### config.mk
export PLATFORM = ihp-sg13g2
export DESIGN_NAME = request_scheduler
export DESIGN_NICKNAME = d
export VERILOG_FILES = /design/src/rtl/elevator_pkg.sv /design/src/rtl/request_scheduler_scan.sv /design/src/rtl/request_scheduler.sv
export SDC_FILE = /design/constraint.sdc
export NUM_CORES = 1
export LEC_CHECK = 0
export BUFFER_PORTS_ARGS = -buffer_cell sg13g2_buf_2
export CELL_PAD_IN_SITES_DETAIL_PLACEMENT = 1
export CELL_PAD_IN_SITES_GLOBAL_PLACEMENT = 1
export CORE_AREA = 24 24 134 137
export CTS_CLUSTER_DIAMETER = 30
export DETAILED_ROUTE_END_ITERATION = 8
export DIE_AREA = 0 0 158 161
export GPL_ROUTABILITY_DRIVEN = 0
export PLACE_DENSITY_LB_ADDON = 0.05
export RECOVER_POWER = 25
export SYNTH_ARGS = -nofsm -noshare
export SYNTH_HDL_FRONTEND = slang
export SYNTH_SLANG_ARGS = --single-unit
### constraint.sdc
create_clock -name clk -period 1.7 [get_ports clk]
set_clock_uncertainty 0.2 [all_clocks]
set_input_delay 0.34 -clock clk [delete_from_list [all_inputs] [get_ports clk]]
set_output_delay 0.34 -clock clk [all_outputs]
set_load 0.005 [all_outputs]
### src/rtl/elevator_pkg.sv
// Shared types and constants for the elevator request scheduler.
package elevator_pkg;

    // Scheduler FSM states.
    typedef enum logic [1:0] {
        IDLE = 2'd0,
        REQ  = 2'd1,
        MOVE = 2'd2,
        DOOR = 2'd3
    } state_t;

    localparam int NUM_FLOORS_DEFAULT = 12;
    localparam int FLOOR_W            = 4;

    // Floor index. Four bits cap the building at 16 floors.
    typedef logic [FLOOR_W-1:0] floor_t;

endpackage

### src/rtl/request_scheduler_scan.sv
// SCAN target selection: nearest call ahead in the current direction,
// otherwise nearest call behind with the direction reversed.
module scan_select
    import elevator_pkg::*;
#(
    parameter int NUM_FLOORS = NUM_FLOORS_DEFAULT
) (
    input  logic [NUM_FLOORS-1:0] pending,
    input  logic [3:0]            current_floor,
    input  logic                  dir_up,
    output logic                  found,
    output logic [3:0]            floor,
    output logic                  dir_next
);

    logic   up_found_s;
    logic   dn_found_s;
    floor_t up_floor_s;
    floor_t dn_floor_s;

    // Nearest pending floor above and below the car; only floors that
    // exist in the pending vector are ever considered.
    always_comb begin
        up_found_s = 1'b0;
        up_floor_s = 4'd0;
        dn_found_s = 1'b0;
        dn_floor_s = 4'd0;
        // Scan downwards so the last hit is the closest floor above.
        for (int i = NUM_FLOORS - 1; i >= 0; i--) begin
            if (pending[i] && (i > int'(current_floor))) begin
                up_found_s = 1'b1;
                up_floor_s = floor_t'(i);
            end else begin
                up_found_s = up_found_s;
                up_floor_s = up_floor_s;
            end
        end
        // Scan upwards so the last hit is the closest floor below.
        for (int i = 0; i < NUM_FLOORS; i++) begin
            if (pending[i] && (i < int'(current_floor))) begin
                dn_found_s = 1'b1;
                dn_floor_s = floor_t'(i);
            end else begin
                dn_found_s = dn_found_s;
                dn_floor_s = dn_floor_s;
            end
        end
    end

    // Prefer the current direction; fall back to the opposite one.
    always_comb begin
        found    = 1'b0;
        floor    = 4'd0;
        dir_next = dir_up;
        if (dir_up) begin
            if (up_found_s) begin
                found    = 1'b1;
                floor    = up_floor_s;
                dir_next = 1'b1;
            end else if (dn_found_s) begin
                found    = 1'b1;
                floor    = dn_floor_s;
                dir_next = 1'b0;
            end else begin
                found    = 1'b0;
                floor    = 4'd0;
                dir_next = dir_up;
            end
        end else begin
            if (dn_found_s) begin
                found    = 1'b1;
                floor    = dn_floor_s;
                dir_next = 1'b0;
            end else if (up_found_s) begin
                found    = 1'b1;
                floor    = up_floor_s;
                dir_next = 1'b1;
            end else begin
                found    = 1'b0;
                floor    = 4'd0;
                dir_next = dir_up;
            end
        end
    end

endmodule

### src/rtl/request_scheduler.sv
// Elevator request scheduler: collects floor calls, picks the next stop
// with SCAN, handshakes the target to the motion controller and holds the
// door open for a fixed number of cycles at each stop.
module request_scheduler
    import elevator_pkg::*;
#(
    parameter int NUM_FLOORS  = NUM_FLOORS_DEFAULT,
    parameter int DOOR_CYCLES = 8
) (
    input  logic                  clk,
    input  logic                  rst,
    input  logic [NUM_FLOORS-1:0] press,
    input  logic                  press_valid,
    output logic [3:0]            target_floor,
    output logic                  target_valid,
    input  logic                  target_ready,
    input  logic                  arrived,
    output logic                  door_open,
    output logic                  dir_up,
    output logic [3:0]            current_floor,
    output logic [NUM_FLOORS-1:0] pending
);

    state_t                state_q, state_d;
    logic [NUM_FLOORS-1:0] pending_q, pending_d;
    floor_t                current_floor_q, current_floor_d;
    floor_t                target_floor_q, target_floor_d;
    logic                  dir_up_q, dir_up_d;
    logic                  target_valid_q, target_valid_d;
    logic                  door_open_q, door_open_d;
    logic [7:0]            door_cnt_q, door_cnt_d;

    logic                  scan_found_s;
    logic [3:0]            scan_floor_s;
    logic                  scan_dir_s;
    logic [NUM_FLOORS-1:0] cur_mask_s;
    logic [NUM_FLOORS-1:0] tgt_mask_s;
    logic [NUM_FLOORS-1:0] drop_mask_s;
    logic [NUM_FLOORS-1:0] press_s;
    logic                  here_call_s;
    logic                  door_last_s;

    scan_select #(
        .NUM_FLOORS (NUM_FLOORS)
    ) u_scan (
        .pending       (pending_q),
        .current_floor (current_floor_q),
        .dir_up        (dir_up_q),
        .found         (scan_found_s),
        .floor         (scan_floor_s),
        .dir_next      (scan_dir_s)
    );

    assign cur_mask_s  = {{(NUM_FLOORS-1){1'b0}}, 1'b1} << current_floor_q;
    assign tgt_mask_s  = {{(NUM_FLOORS-1){1'b0}}, 1'b1} << target_floor_q;
    assign press_s     = press_valid ? press : {NUM_FLOORS{1'b0}};
    assign here_call_s = |(pending_q & cur_mask_s);
    assign door_last_s = (door_cnt_q == 8'(DOOR_CYCLES - 1));

    // State register with synchronous active-low reset.
    always_ff @(posedge clk) begin
        if (!rst) begin
            state_q <= IDLE;
        end else begin
            state_q <= state_d;
        end
    end

    // Next-state logic.
    always_comb begin
        state_d = state_q;
        case (state_q)
            IDLE: begin
                // A call at the floor we are parked on opens the door at once.
                if (here_call_s) begin
                    state_d = DOOR;
                end else if (scan_found_s) begin
                    state_d = REQ;
                end else begin
                    state_d = IDLE;
                end
            end
            REQ: begin
                if (target_ready) begin
                    state_d = MOVE;
                end else begin
                    state_d = REQ;
                end
            end
            MOVE: begin
                if (arrived) begin
                    state_d = DOOR;
                end else begin
                    state_d = MOVE;
                end
            end
            DOOR: begin
                if (door_last_s) begin
                    state_d = IDLE;
                end else begin
                    state_d = DOOR;
                end
            end
            default: begin
                state_d = IDLE;
            end
        endcase
    end

    // Output and datapath next values; outputs follow the next state so
    // they are registered alongside it.
    always_comb begin
        current_floor_d = current_floor_q;
        target_floor_d  = target_floor_q;
        dir_up_d        = dir_up_q;
        door_cnt_d      = door_cnt_q;
        drop_mask_s     = {NUM_FLOORS{1'b0}};
        case (state_q)
            IDLE: begin
                if (here_call_s) begin
                    drop_mask_s = cur_mask_s;
                    door_cnt_d  = 8'd0;
                end else if (scan_found_s) begin
                    target_floor_d = scan_floor_s;
                    dir_up_d       = scan_dir_s;
                end else begin
                    target_floor_d = target_floor_q;
                end
            end
            REQ: begin
                target_floor_d = target_floor_q;
            end
            MOVE: begin
                // Clearing after the OR means a same-cycle press at the
                // target is lost: the clear wins.
                if (arrived) begin
                    current_floor_d = target_floor_q;
                    drop_mask_s     = tgt_mask_s;
                    door_cnt_d      = 8'd0;
                end else begin
                    current_floor_d = current_floor_q;
                end
            end
            DOOR: begin
                // Calls at the open door are already being served.
                drop_mask_s = cur_mask_s;
                if (door_last_s) begin
                    door_cnt_d = 8'd0;
                end else begin
                    door_cnt_d = door_cnt_q + 8'd1;
                end
            end
            default: begin
                door_cnt_d = 8'd0;
            end
        endcase
        pending_d      = (pending_q | press_s) & ~drop_mask_s;
        target_valid_d = (state_d == REQ);
        door_open_d    = (state_d == DOOR);
    end

    // Datapath and output registers with synchronous active-low reset.
    always_ff @(posedge clk) begin
        if (!rst) begin
            pending_q       <= {NUM_FLOORS{1'b0}};
            current_floor_q <= 4'd0;
            target_floor_q  <= 4'd0;
            dir_up_q        <= 1'b1;
            target_valid_q  <= 1'b0;
            door_open_q     <= 1'b0;
            door_cnt_q      <= 8'd0;
        end else begin
            pending_q       <= pending_d;
            current_floor_q <= current_floor_d;
            target_floor_q  <= target_floor_d;
            dir_up_q        <= dir_up_d;
            target_valid_q  <= target_valid_d;
            door_open_q     <= door_open_d;
            door_cnt_q      <= door_cnt_d;
        end
    end

    assign pending       = pending_q;
    assign current_floor = current_floor_q;
    assign target_floor  = target_floor_q;
    assign dir_up        = dir_up_q;
    assign target_valid  = target_valid_q;
    assign door_open     = door_open_q;

endmodule

==> run metrics, run 1 <==
register area share after synthesis=31.0%; Synth Flop Type=dfrbpq_1; CP Data Arrival Time=1.66 ns; core area=0.0120 sq mm; crit end category=flop; maximum vdd ir drop=0.00391 V; hold_buf cts=0; CTS clk-pin slew, worst paths=0.04 ns; total CTS buffers=9; Final Hold Fails=0; slowest CP cell=nor4_1; drt wl/cell=27.1 microns; CTS tree=built; DP HPWL=12.3 mm; area of the multi-input gates=0.00304 sq mm; number of max-cap violations=0; clock buffer depth=2; vias per cell=6.11; R2R Setup Slk=-0.06 ns; die height=161 microns; Area after DPL=0.00611 sq mm; Power Density=342 mW/mm^2; final period utilization=104%; CP peak stage delay=0.29 ns; RSZ-0062 raised after global routing=true; largest net degree at the start of global routing=9; Antenna diodes=0; critical path type=reg -> reg; Finished Cell Area=0.00662 sq mm; CTS Sinks=33; DRC violations left=0; fraction of layout cells with a size suffix above 1=18.1%; initial antenna violation count=0; Cell Area, Synth=0.00521 sq mm; synthesis-stage register bit count=33; Worst Hold Class=in -> reg; Mapped Avg Cell Area=13.0 sq um; IO buf count=39; num ports=40; Crit Path Max Fanout=8; outcome=complete, but fails checks; NumNets Final=582; max-fanout violation count=0; # rows=29; Tmin final=1.76 ns; total track usage=8.19%; Remaining Overflow, GRT=0; area share of the largest cell type after synthesis=31.0%; Starting DRT DRC Count=223; Critical Path RT=1.59 ns; Syn Inst Count=400; die width=158 microns; failing checks=setup timing; FMAX=567 MHz; Detail Route Antenna Nets=0; drt first pass iters=5; total power=2260 uW; number of global-route vias before repair=3499; cell family contributing the most delay on the critical path=simple AND/OR/NAND/NOR gates; Seq. cell area=0.00163 sq mm; Root Driver=buf_4; Yosys cell types=35; worst path bufs/invs=3; Area contributors post-synth=dfrbpq_1 31%, a21oi_1 11%, o21ai_1 6.8%; Worst-Margin Slew=0.363 ns; H-tree lvl count=3; Clk Latency, worst-skew pair=0.22 ns; Yosys warnings=1; n_taps=0; Slew HR=85.5%; Final WS setup=-0.0624 ns; Total Wirelength=15.4 mm; Startpoint Class=flop; Starting Density=43.2%; DR vias=3483; cells along the critical path=buf_8, buf_8, nand3_1, buf_2, o21ai_1, nor4_2, a21oi_1, nor4_1, nor4_2, nor3_2; final setup vio count=2; Synth area leader=dfrbpq_1; Max Slew Vio Count=0; Area Growth Syn to Fin=27.2%; leakage power=0.307 uW; global-route wire length before repair=23.7 mm; total die area=0.0254 sq mm; Layout fillers=940
-- logic make-up after synthesis --
group | Yosys count | synth area share [%]
mux | 4 | 1.39
simple gates | 169 | 29.6
buf+inv | 56 | 11.7
flops | 33 | 31.0
compound gates | 137 | 26.2
other cells | 1 | 0.139
-- final cells by class --
cell class,count,area share [%]
Multi-Input combinational cell,310,45.9
Sequential cell,33,24.5
Timing Repair Buffer,150,21.1
Tie cell,33,3.62
Inverter,28,2.30
Clock buffer,9,1.97
Clock inverter,7,0.575
-- registers in the layout (all words and copies together) (netlist names) --
| name | flops |
|---|---|
| state_q | 2 |
| current_floor | 4 |
| pending | 12 |
| door_cnt_q | 8 |
| target_floor | 4 |
| door_open | 1 |
| dir_up | 1 |
| target_valid | 1 |
-- report_power, final --
part	internal (uW)	switching (uW)
combinational	268	373
clock	206	211
sequential	1140	66.2
total	1610	650
-- repair_timing --
action,CTS,global route
endpoints found under the hold margin,0,0
setup buffers,9,18
gates resized for setup,7,26
pin swaps,9,26
setup endpoints to repair,8,16
-- cell usage after synthesis, types with 2 or more instances --
library cell,instances
dfrbpq_1,33
or3_1,2
nor2_2,5
a21oi_2,3
and2_1,11
nor2b_1,12
o21ai_1,39
buf_4,5
or2_1,4
nand2b_1,8
inv_1,28
nor3_1,8
nand4_1,2
or2_2,2
nand2_1,29
and3_1,4
and4_1,2
nand3b_1,5
a21o_1,12
a21oi_1,62
buf_2,5
buf_8,8
mux2_1,4
nor2b_2,2
nor4_1,12
a22oi_1,15
nand3_1,26
a221oi_1,6
nor2_1,32
buf_16,2
buf_1,8
-- per-stage QoR --
stage / std cells / setup slack (ns) / hold slack (ns) / utilization (%) / setup TNS [ns]
2_1_floorplan: 432 / 0.155 / 0.104 / - / 0
3_3_place_gp: 528 / -0.0592 / 0.137 / 50.7 / -0.0592
3_5_place_dp: 528 / -0.0780 / 0.149 / 50.7 / -0.253
4_1_cts: 552 / 0.00242 / 0.111 / 52.8 / 0
5_1_grt: 570 / -0.137 / 0.105 / 55.0 / -0.936
6_report: 570 / -0.0624 / 0.114 / 55.0 / -0.0747
-- path summary, 6_finish.rpt --
check,from,end,cells past startpoint
worst min register to register,door_cnt_q[2],door_cnt_q[2],3
worst max register to register,current_floor[0],target_floor[0],10
worst max-delay path,current_floor[0],target_floor[0],10
worst min-delay path,rst,dir_up,2
-- layer usage --
| metal | share of wire [%] | global-route usage, % | vias up | routed length (microns) |
|---|---|---|---|---|
| Metal4 | 4.8 | 0.124 | 4 | 738 |
| Metal5 | 0.18 | 0 | - | 28 |
| Metal3 | 40 | 11.6 | 104 | 6150 |
| Metal2 | 55 | 22.2 | 1631 | 8520 |
| Metal1 | - | - | 1744 | - |
-- cells in the final DEF, fill, tap and decap left out, types with 5 or more instances in the layout --
master and n:
dfrbpq_1 28, nand3_1 26, a21o_1 12, nor2_2 7, nor3_1 6, nand2b_1 8, buf_2 46, a21oi_2 6
tiehi 33, nor2_1 30, dfrbpq_2 5, nor2b_1 11, buf_8 11, a221oi_1 6, a21oi_1 59, inv_1 35
a22oi_1 15, nor4_1 10, nand3b_1 5, and2_1 10, nand2_1 29, buf_4 15, o21ai_1 39, buf_1 87
No activity file was read; power rests on OpenSTA's default activity.
==> inputs of run 2 (changes only) <==
--- a/config.mk
+++ b/config.mk
@@ -7,11 +7,11 @@
 export LEC_CHECK = 0
 export BUFFER_PORTS_ARGS = -buffer_cell sg13g2_buf_2
 export CELL_PAD_IN_SITES_DETAIL_PLACEMENT = 1
-export CELL_PAD_IN_SITES_GLOBAL_PLACEMENT = 1
-export CORE_AREA = 24 24 134 137
+export CELL_PAD_IN_SITES_GLOBAL_PLACEMENT = 2
+export CORE_AREA = 24 24 144 147
 export CTS_CLUSTER_DIAMETER = 30
 export DETAILED_ROUTE_END_ITERATION = 8
-export DIE_AREA = 0 0 158 161
+export DIE_AREA = 0 0 168 171
 export GPL_ROUTABILITY_DRIVEN = 0
 export PLACE_DENSITY_LB_ADDON = 0.05
 export RECOVER_POWER = 25
==> run 2 against run 1 <==
Compared with the run above: the flow still finishes with violations (setup timing); routed wire length increased by 4.4%; register-to-register slack better by 0.06 ns; global-route usage fell by 0.60 points; cell area increased by 0.99%; worst setup slack better by 0.056 ns; hold slack better by 0.0082 ns; combinational power decreased by 4.2%; non-clock buffer count is 19 higher; fmax rose by 3.3%; die area is 13% higher; power shrank 0.53%; via count up 0.57%; largest cell class unchanged; largest power group unchanged.
==> run metrics, run 2 (synthesized netlist as in run 1, its figures left out) <==
DR vias=3503 (+0.57%); Worst Hold Class=in -> reg; number of global-route vias before repair=3579 (+2.3%); largest net degree at the start of global routing=9 (unchanged); n_taps=0 (unchanged); FMAX=586 MHz (+3.3%); hold_sp=press[9]; setup TNS=-0.00669 ns (+0.0680 ns); slowest CP cell=dfrbpq_2; most frequent cells in the layout=107 x buf_1, 59 x a21oi_1, 53 x buf_2, 39 x o21ai_1, 35 x inv_1; Area after DPL=0.00623 sq mm (+2.1%); total power=2250 uW (-0.53%); Seq. cell area=0.00163 sq mm (unchanged); failing checks=setup timing; drt wl/cell=27.3 microns (+1.0%); Remaining Overflow, GRT=0 (unchanged); cells along the critical path=buf_8, nor2_2, a221oi_1, buf_2, nor4_2, buf_2, a21oi_2, nor4_2, nor4_2, nor3_2; Tmin final=1.71 ns (-0.0557 ns); IO buf count=39 (unchanged); CP Depth=10 (unchanged); outcome=complete, but fails checks; Starting Density=37.0% (-6.2 points); Clk Latency, worst-skew pair=0.23 ns (about the same); Total Wirelength=16.1 mm (+4.4%); Max Slew Vio Count=0 (unchanged); Crit Path Max Fanout=8 (unchanged); Slew HR=89.6% (+4.1 points); CP peak stage delay=0.22 ns (-0.07 ns); crit end category=flop; Area Growth Syn to Fin=28.4%; CP Data Arrival Time=1.61 ns (-0.05 ns); Starting DRT DRC Count=242 (+8.5%); Final WS setup=-0.00669 ns (+0.0557 ns); Final Hold Fails=0 (unchanged); leakage power=0.427 uW (+39%); NumNets Final=601 (+3.3%); Detail Route Antenna Nets=0 (unchanged); num ports=40 (unchanged); final setup vio count=1 (-1); Finished Cell Area=0.00669 sq mm (+0.99%); DP HPWL=13.1 mm (+6.8%); CTS tree=built; die width=168 microns (+6.3%); cell family contributing the most delay on the critical path=simple AND/OR/NAND/NOR gates; Startpoint Class=flop; most common cell after layout, fill and taps aside=buf_1; die height=171 microns (+6.2%); critical path's most frequent cell=nor4_2; Core Util, Final=47.6% (-7.4 points); area of the multi-input gates=0.00304 sq mm (unchanged); maximum vdd ir drop=0.00529 V (+35%); Layout fillers=1106 (+18%); critical path type=reg -> reg; global-route wire length before repair=24.6 mm (+3.4%); number of max-cap violations=0 (unchanged); worst hold margin=0.122 ns (+0.00819 ns); total die area=0.0287 sq mm (+13%); clock buffer depth=2 (unchanged); cell count of the worst reg-to-reg path=10 (unchanged); start of the worst register-to-register path=current_floor[1]; CTS Sinks=33 (unchanged); Crit. Startpoint=current_floor[1]; vias per cell=5.95 (-2.7%); Root Driver=buf_4; Worst-Margin Slew=0.260 ns (-0.103 ns); CTS clk-pin slew, worst paths=0.04 ns (about the same); total CTS buffers=9 (unchanged); final period utilization=100% (-3.3 points); RSZ-0062 raised after global routing=true; # rows=31 (+6.9%); number of flip-flops in the largest register=12 (unchanged); fraction of layout cells with a size suffix above 1=17.3% (-0.75 points); Power Density=337 mW/mm^2 (-1.5%); Critical Path RT=1.61 ns (+0.02 ns); DRC violations left=0 (unchanged); max-fanout violation count=0 (unchanged); worst path bufs/invs=3 (unchanged); total track usage=7.59% (-0.60 points); initial antenna violation count=0 (unchanged); Antenna diodes=0 (unchanged); Worst Hold Depth=3 (+1); core area=0.0141 sq mm (+17%); H-tree lvl count=3 (unchanged); drt first pass iters=4 (-1)
==> run 2: changes by cell type in the layout (fill, tap and decap cells not counted), sizes merged <==
cell	previous run	this run
buf	159	178
==> run 2: power breakdown <==
| group | internal (uW) | switching [uW] | total (uW) |
|---|---|---|---|
| sequential | 1140 | 74.5 | 1210 |
| clock | 206 | 218 | 424 |
| combinational | 255 | 359 | 615 |
| total | 1600 | 652 | 2250 |
==> run 2: layer usage <==
metal | wire, microns | global-route usage, %
Metal3 | 7000 | 11.5
Metal2 | 8670 | 19.8
Metal5 | 0 | 0
Metal4 | 432 | 0.111
==> run 2: path summary, 6_finish.rpt <==
path                                        end  slack [ns]
worst max-delay path            target_floor[0]      -0.007
worst min-delay path                 pending[9]        0.12
worst max register to register  target_floor[0]      -0.007
worst min register to register           dir_up        0.15
==> run 2: metrics by stage <==
stage / worst slack [ns] / instances
final: -0.00669 / 589
after global routing: -0.113 / 589
after detailed placement: -0.0743 / 552
after floorplan: 0.155 / 432
after global placement: -0.00865 / 552
after CTS: 0.00786 / 574
==> run 2: worst reg2reg max path, stage by stage, from the launching register on <==
cell and delay [ns]:
dfrbpq_2 0.22, buf_8 0.10, nor2_2 0.13, a221oi_1 0.14, buf_2 0.12, nor4_2 0.15, buf_2 0.13, a21oi_2 0.06
nor4_2 0.17, nor4_2 0.08, nor3_2 0.08
==> run 2: area by class of cell <==
type	instances	share of cell area, %
multi-input combinational	310	45.5
clock buffer	9	1.95
sequential	33	24.3
clock inverter	7	0.570
inverter	28	2.28
timing repair buffer	169	21.8
tie	33	3.58
==> run 2: repair_timing <==
item                       4_1_cts  5_1_grt
pin swaps                        9       28
setup endpoints to repair       10       14
setup buffers                    6       16
resized for setup                8       22
hold buffers                     0        0
==> inputs of run 3 (changes only) <==
--- a/config.mk
+++ b/config.mk
@@ -9,6 +9,7 @@
 export CELL_PAD_IN_SITES_DETAIL_PLACEMENT = 1
 export CELL_PAD_IN_SITES_GLOBAL_PLACEMENT = 2
 export CORE_AREA = 24 24 144 147
+export CTS_BUF_LIST = sg13g2_buf_16
 export CTS_CLUSTER_DIAMETER = 30
 export DETAILED_ROUTE_END_ITERATION = 8
 export DIE_AREA = 0 0 168 171
==> run 3 against run 2 <==
Compared with the run above: the run still ends with setup timing unresolved; register-to-register slack got worse by 0.04 ns; worst setup slack got worse by 0.036 ns; critical path depth decreased by 1; highest routed layer unchanged.
==> run metrics, run 3 (synthesized netlist as in run 1, its figures left out) <==
most common cell after layout, fill and taps aside=buf_1; Detail Route Antenna Nets=0 (unchanged); NumNets Final=604 (+0.50%); worst reg2reg endpoint=target_floor[0]; final period utilization=103% (+2.1 points); Starting Density=37.0% (unchanged); H-tree lvl count=3 (unchanged); n_taps=0 (unchanged); Seq. cell area=0.00163 sq mm (unchanged); Finished Layout Cells=592 (+0.51%); Max Slew Vio Count=0 (unchanged); most frequent cells in the layout=107 x buf_1, 61 x a21oi_1, 54 x buf_2, 39 x o21ai_1, 35 x inv_1; global-route wire length before repair=24.6 mm (+0.23%); total die area=0.0287 sq mm (unchanged); largest net degree at the start of global routing=9 (unchanged); R2R Setup Slk=-0.04 ns (-0.04 ns); final setup vio count=2 (+1); Startpoint Class=flop; number of flip-flops in the largest register=12 (unchanged); drt first pass iters=4 (unchanged); total CTS buffers=9 (unchanged); CP Data Arrival Time=1.58 ns (-0.03 ns); DP Worst Slack=-0.0743 ns (unchanged); hold_sp=dir_up; Tmin final=1.74 ns (+0.0362 ns); maximum vdd ir drop=0.00754 V (+42%); Worst Hold Depth=2 (-1); Slew HR=89.7% (about the same); die width=168 microns (unchanged); Starting DRT DRC Count=203 (-16%); num ports=40 (unchanged); CTS clk-pin slew, worst paths=0.02 ns (-0.02 ns); initial antenna violation count=0 (unchanged); Worst-Margin Slew=0.258 ns (-0.00209 ns); Clk Latency, worst-skew pair=0.16 ns (-0.07 ns); placed insts=552 (unchanged); clock buffer depth=2 (unchanged); hold_buf cts=0 (unchanged); Area Growth Syn to Fin=34.6%; cell count of the worst reg-to-reg path=9 (-1); fraction of layout cells with a size suffix above 1=17.7% (+0.42 points); RSZ-0062 raised after global routing=true; setup TNS=-0.0480 ns (-0.0413 ns); number of global-route vias before repair=3570 (-0.25%); Critical Path RT=1.53 ns (-0.08 ns); CTS Sinks=33 (unchanged); Total Wirelength=16.3 mm (+1.2%); Worst Hold End=dir_up; Final Hold Fails=0 (unchanged); DRC violations left=0 (unchanged); critical path type=reg -> reg; FMAX=574 MHz (-2.1%); CTS tree=built; Crit Path Max Fanout=7 (-1); Worst Hold Class=reg -> reg; DR vias=3516 (+0.37%); Root Driver=buf_16; Remaining Overflow, GRT=0 (unchanged); crit end category=flop; leakage power=0.415 uW (-2.7%); area of the multi-input gates=0.00304 sq mm (-0.18%); Power Density=420 mW/mm^2 (+25%); drt wl/cell=27.5 microns (+0.70%); failing checks=setup timing; Layout fillers=1081 (-2.3%); Antenna diodes=0 (unchanged); max-fanout violation count=0 (unchanged); worst hold margin=0.139 ns (+0.0170 ns); IO buf count=39 (unchanged); total track usage=7.60% (+0.010 points); DP HPWL=13.1 mm (unchanged); total power=2940 uW (+31%); Final WS setup=-0.0429 ns (-0.0362 ns); # rows=31 (unchanged); core area=0.0141 sq mm (unchanged); outcome=complete, but fails checks; vias per cell=5.94 (-0.14%); die height=171 microns (unchanged); start of the worst register-to-register path=current_floor[3]; number of max-cap violations=0 (unchanged)
run 3: per-stage QoR:
stage	instance area (sq um)	util (%)
floorplan	5440	-
global placement	6230	44.3
detailed placement	6230	44.3
CTS	6740	47.9
global route	7010	49.8
finish	7010	49.8
run 3: how the worst max path moves through the flow:
stage	startpoint	to	slack [ns]	cells past startpoint
final	current_floor[3]	target_floor[0]	-0.04	9
after CTS	current_floor[0]	target_floor[2]	-0.01	10
after detailed placement	current_floor[1]	door_cnt_q[1]	-0.07	10
after global placement	current_floor[3]	target_floor[0]	-0.009	8
after floorplan	current_floor[2]	state_q[0]	0.16	9
after global routing	current_floor[3]	target_floor[3]	-0.12	10
run 3: layout make-up:
| type | count | area share [%] |
|---|---|---|
| Sequential cell | 33 | 23.2 |
| Clock buffer | 9 | 5.83 |
| Tie cell | 33 | 3.42 |
| Clock inverter | 7 | 0.544 |
| Timing Repair Buffer | 172 | 21.5 |
| Multi-Input combinational cell | 310 | 43.3 |
| Inverter | 28 | 2.18 |
run 3: critical path, cell delays in order (launching register included):
cell and delay, ns:
dfrbpq_2 0.22, buf_8 0.10, nor2_2 0.11, a22oi_1 0.17, nor4_2 0.25, buf_1 0.13
a21oi_1 0.09, nor4_2 0.18, nor4_2 0.07, nor3_2 0.08
run 3: per-layer routing:
layer	GRT usage [%]	vias to the layer above	wire length, microns
Metal5	0	-	0
Metal4	0.111	0	496
Metal3	11.5	85	6970
Metal2	19.8	1644	8840
Metal1	-	1787	-
run 3: where the power goes:
part	switching [uW]	total, uW	internal (uW)
clock	310	1090	780
sequential	75.2	1220	1140
combinational	364	636	272
total	749	2940	2200
run 3: timing repair:
action,in CTS,in global routing
cloned,0,0
resized for setup,7,31
endpoints found under the setup margin,10,14
setup buffers,5,19
pin swaps,6,41
hold endpoints to repair,0,0
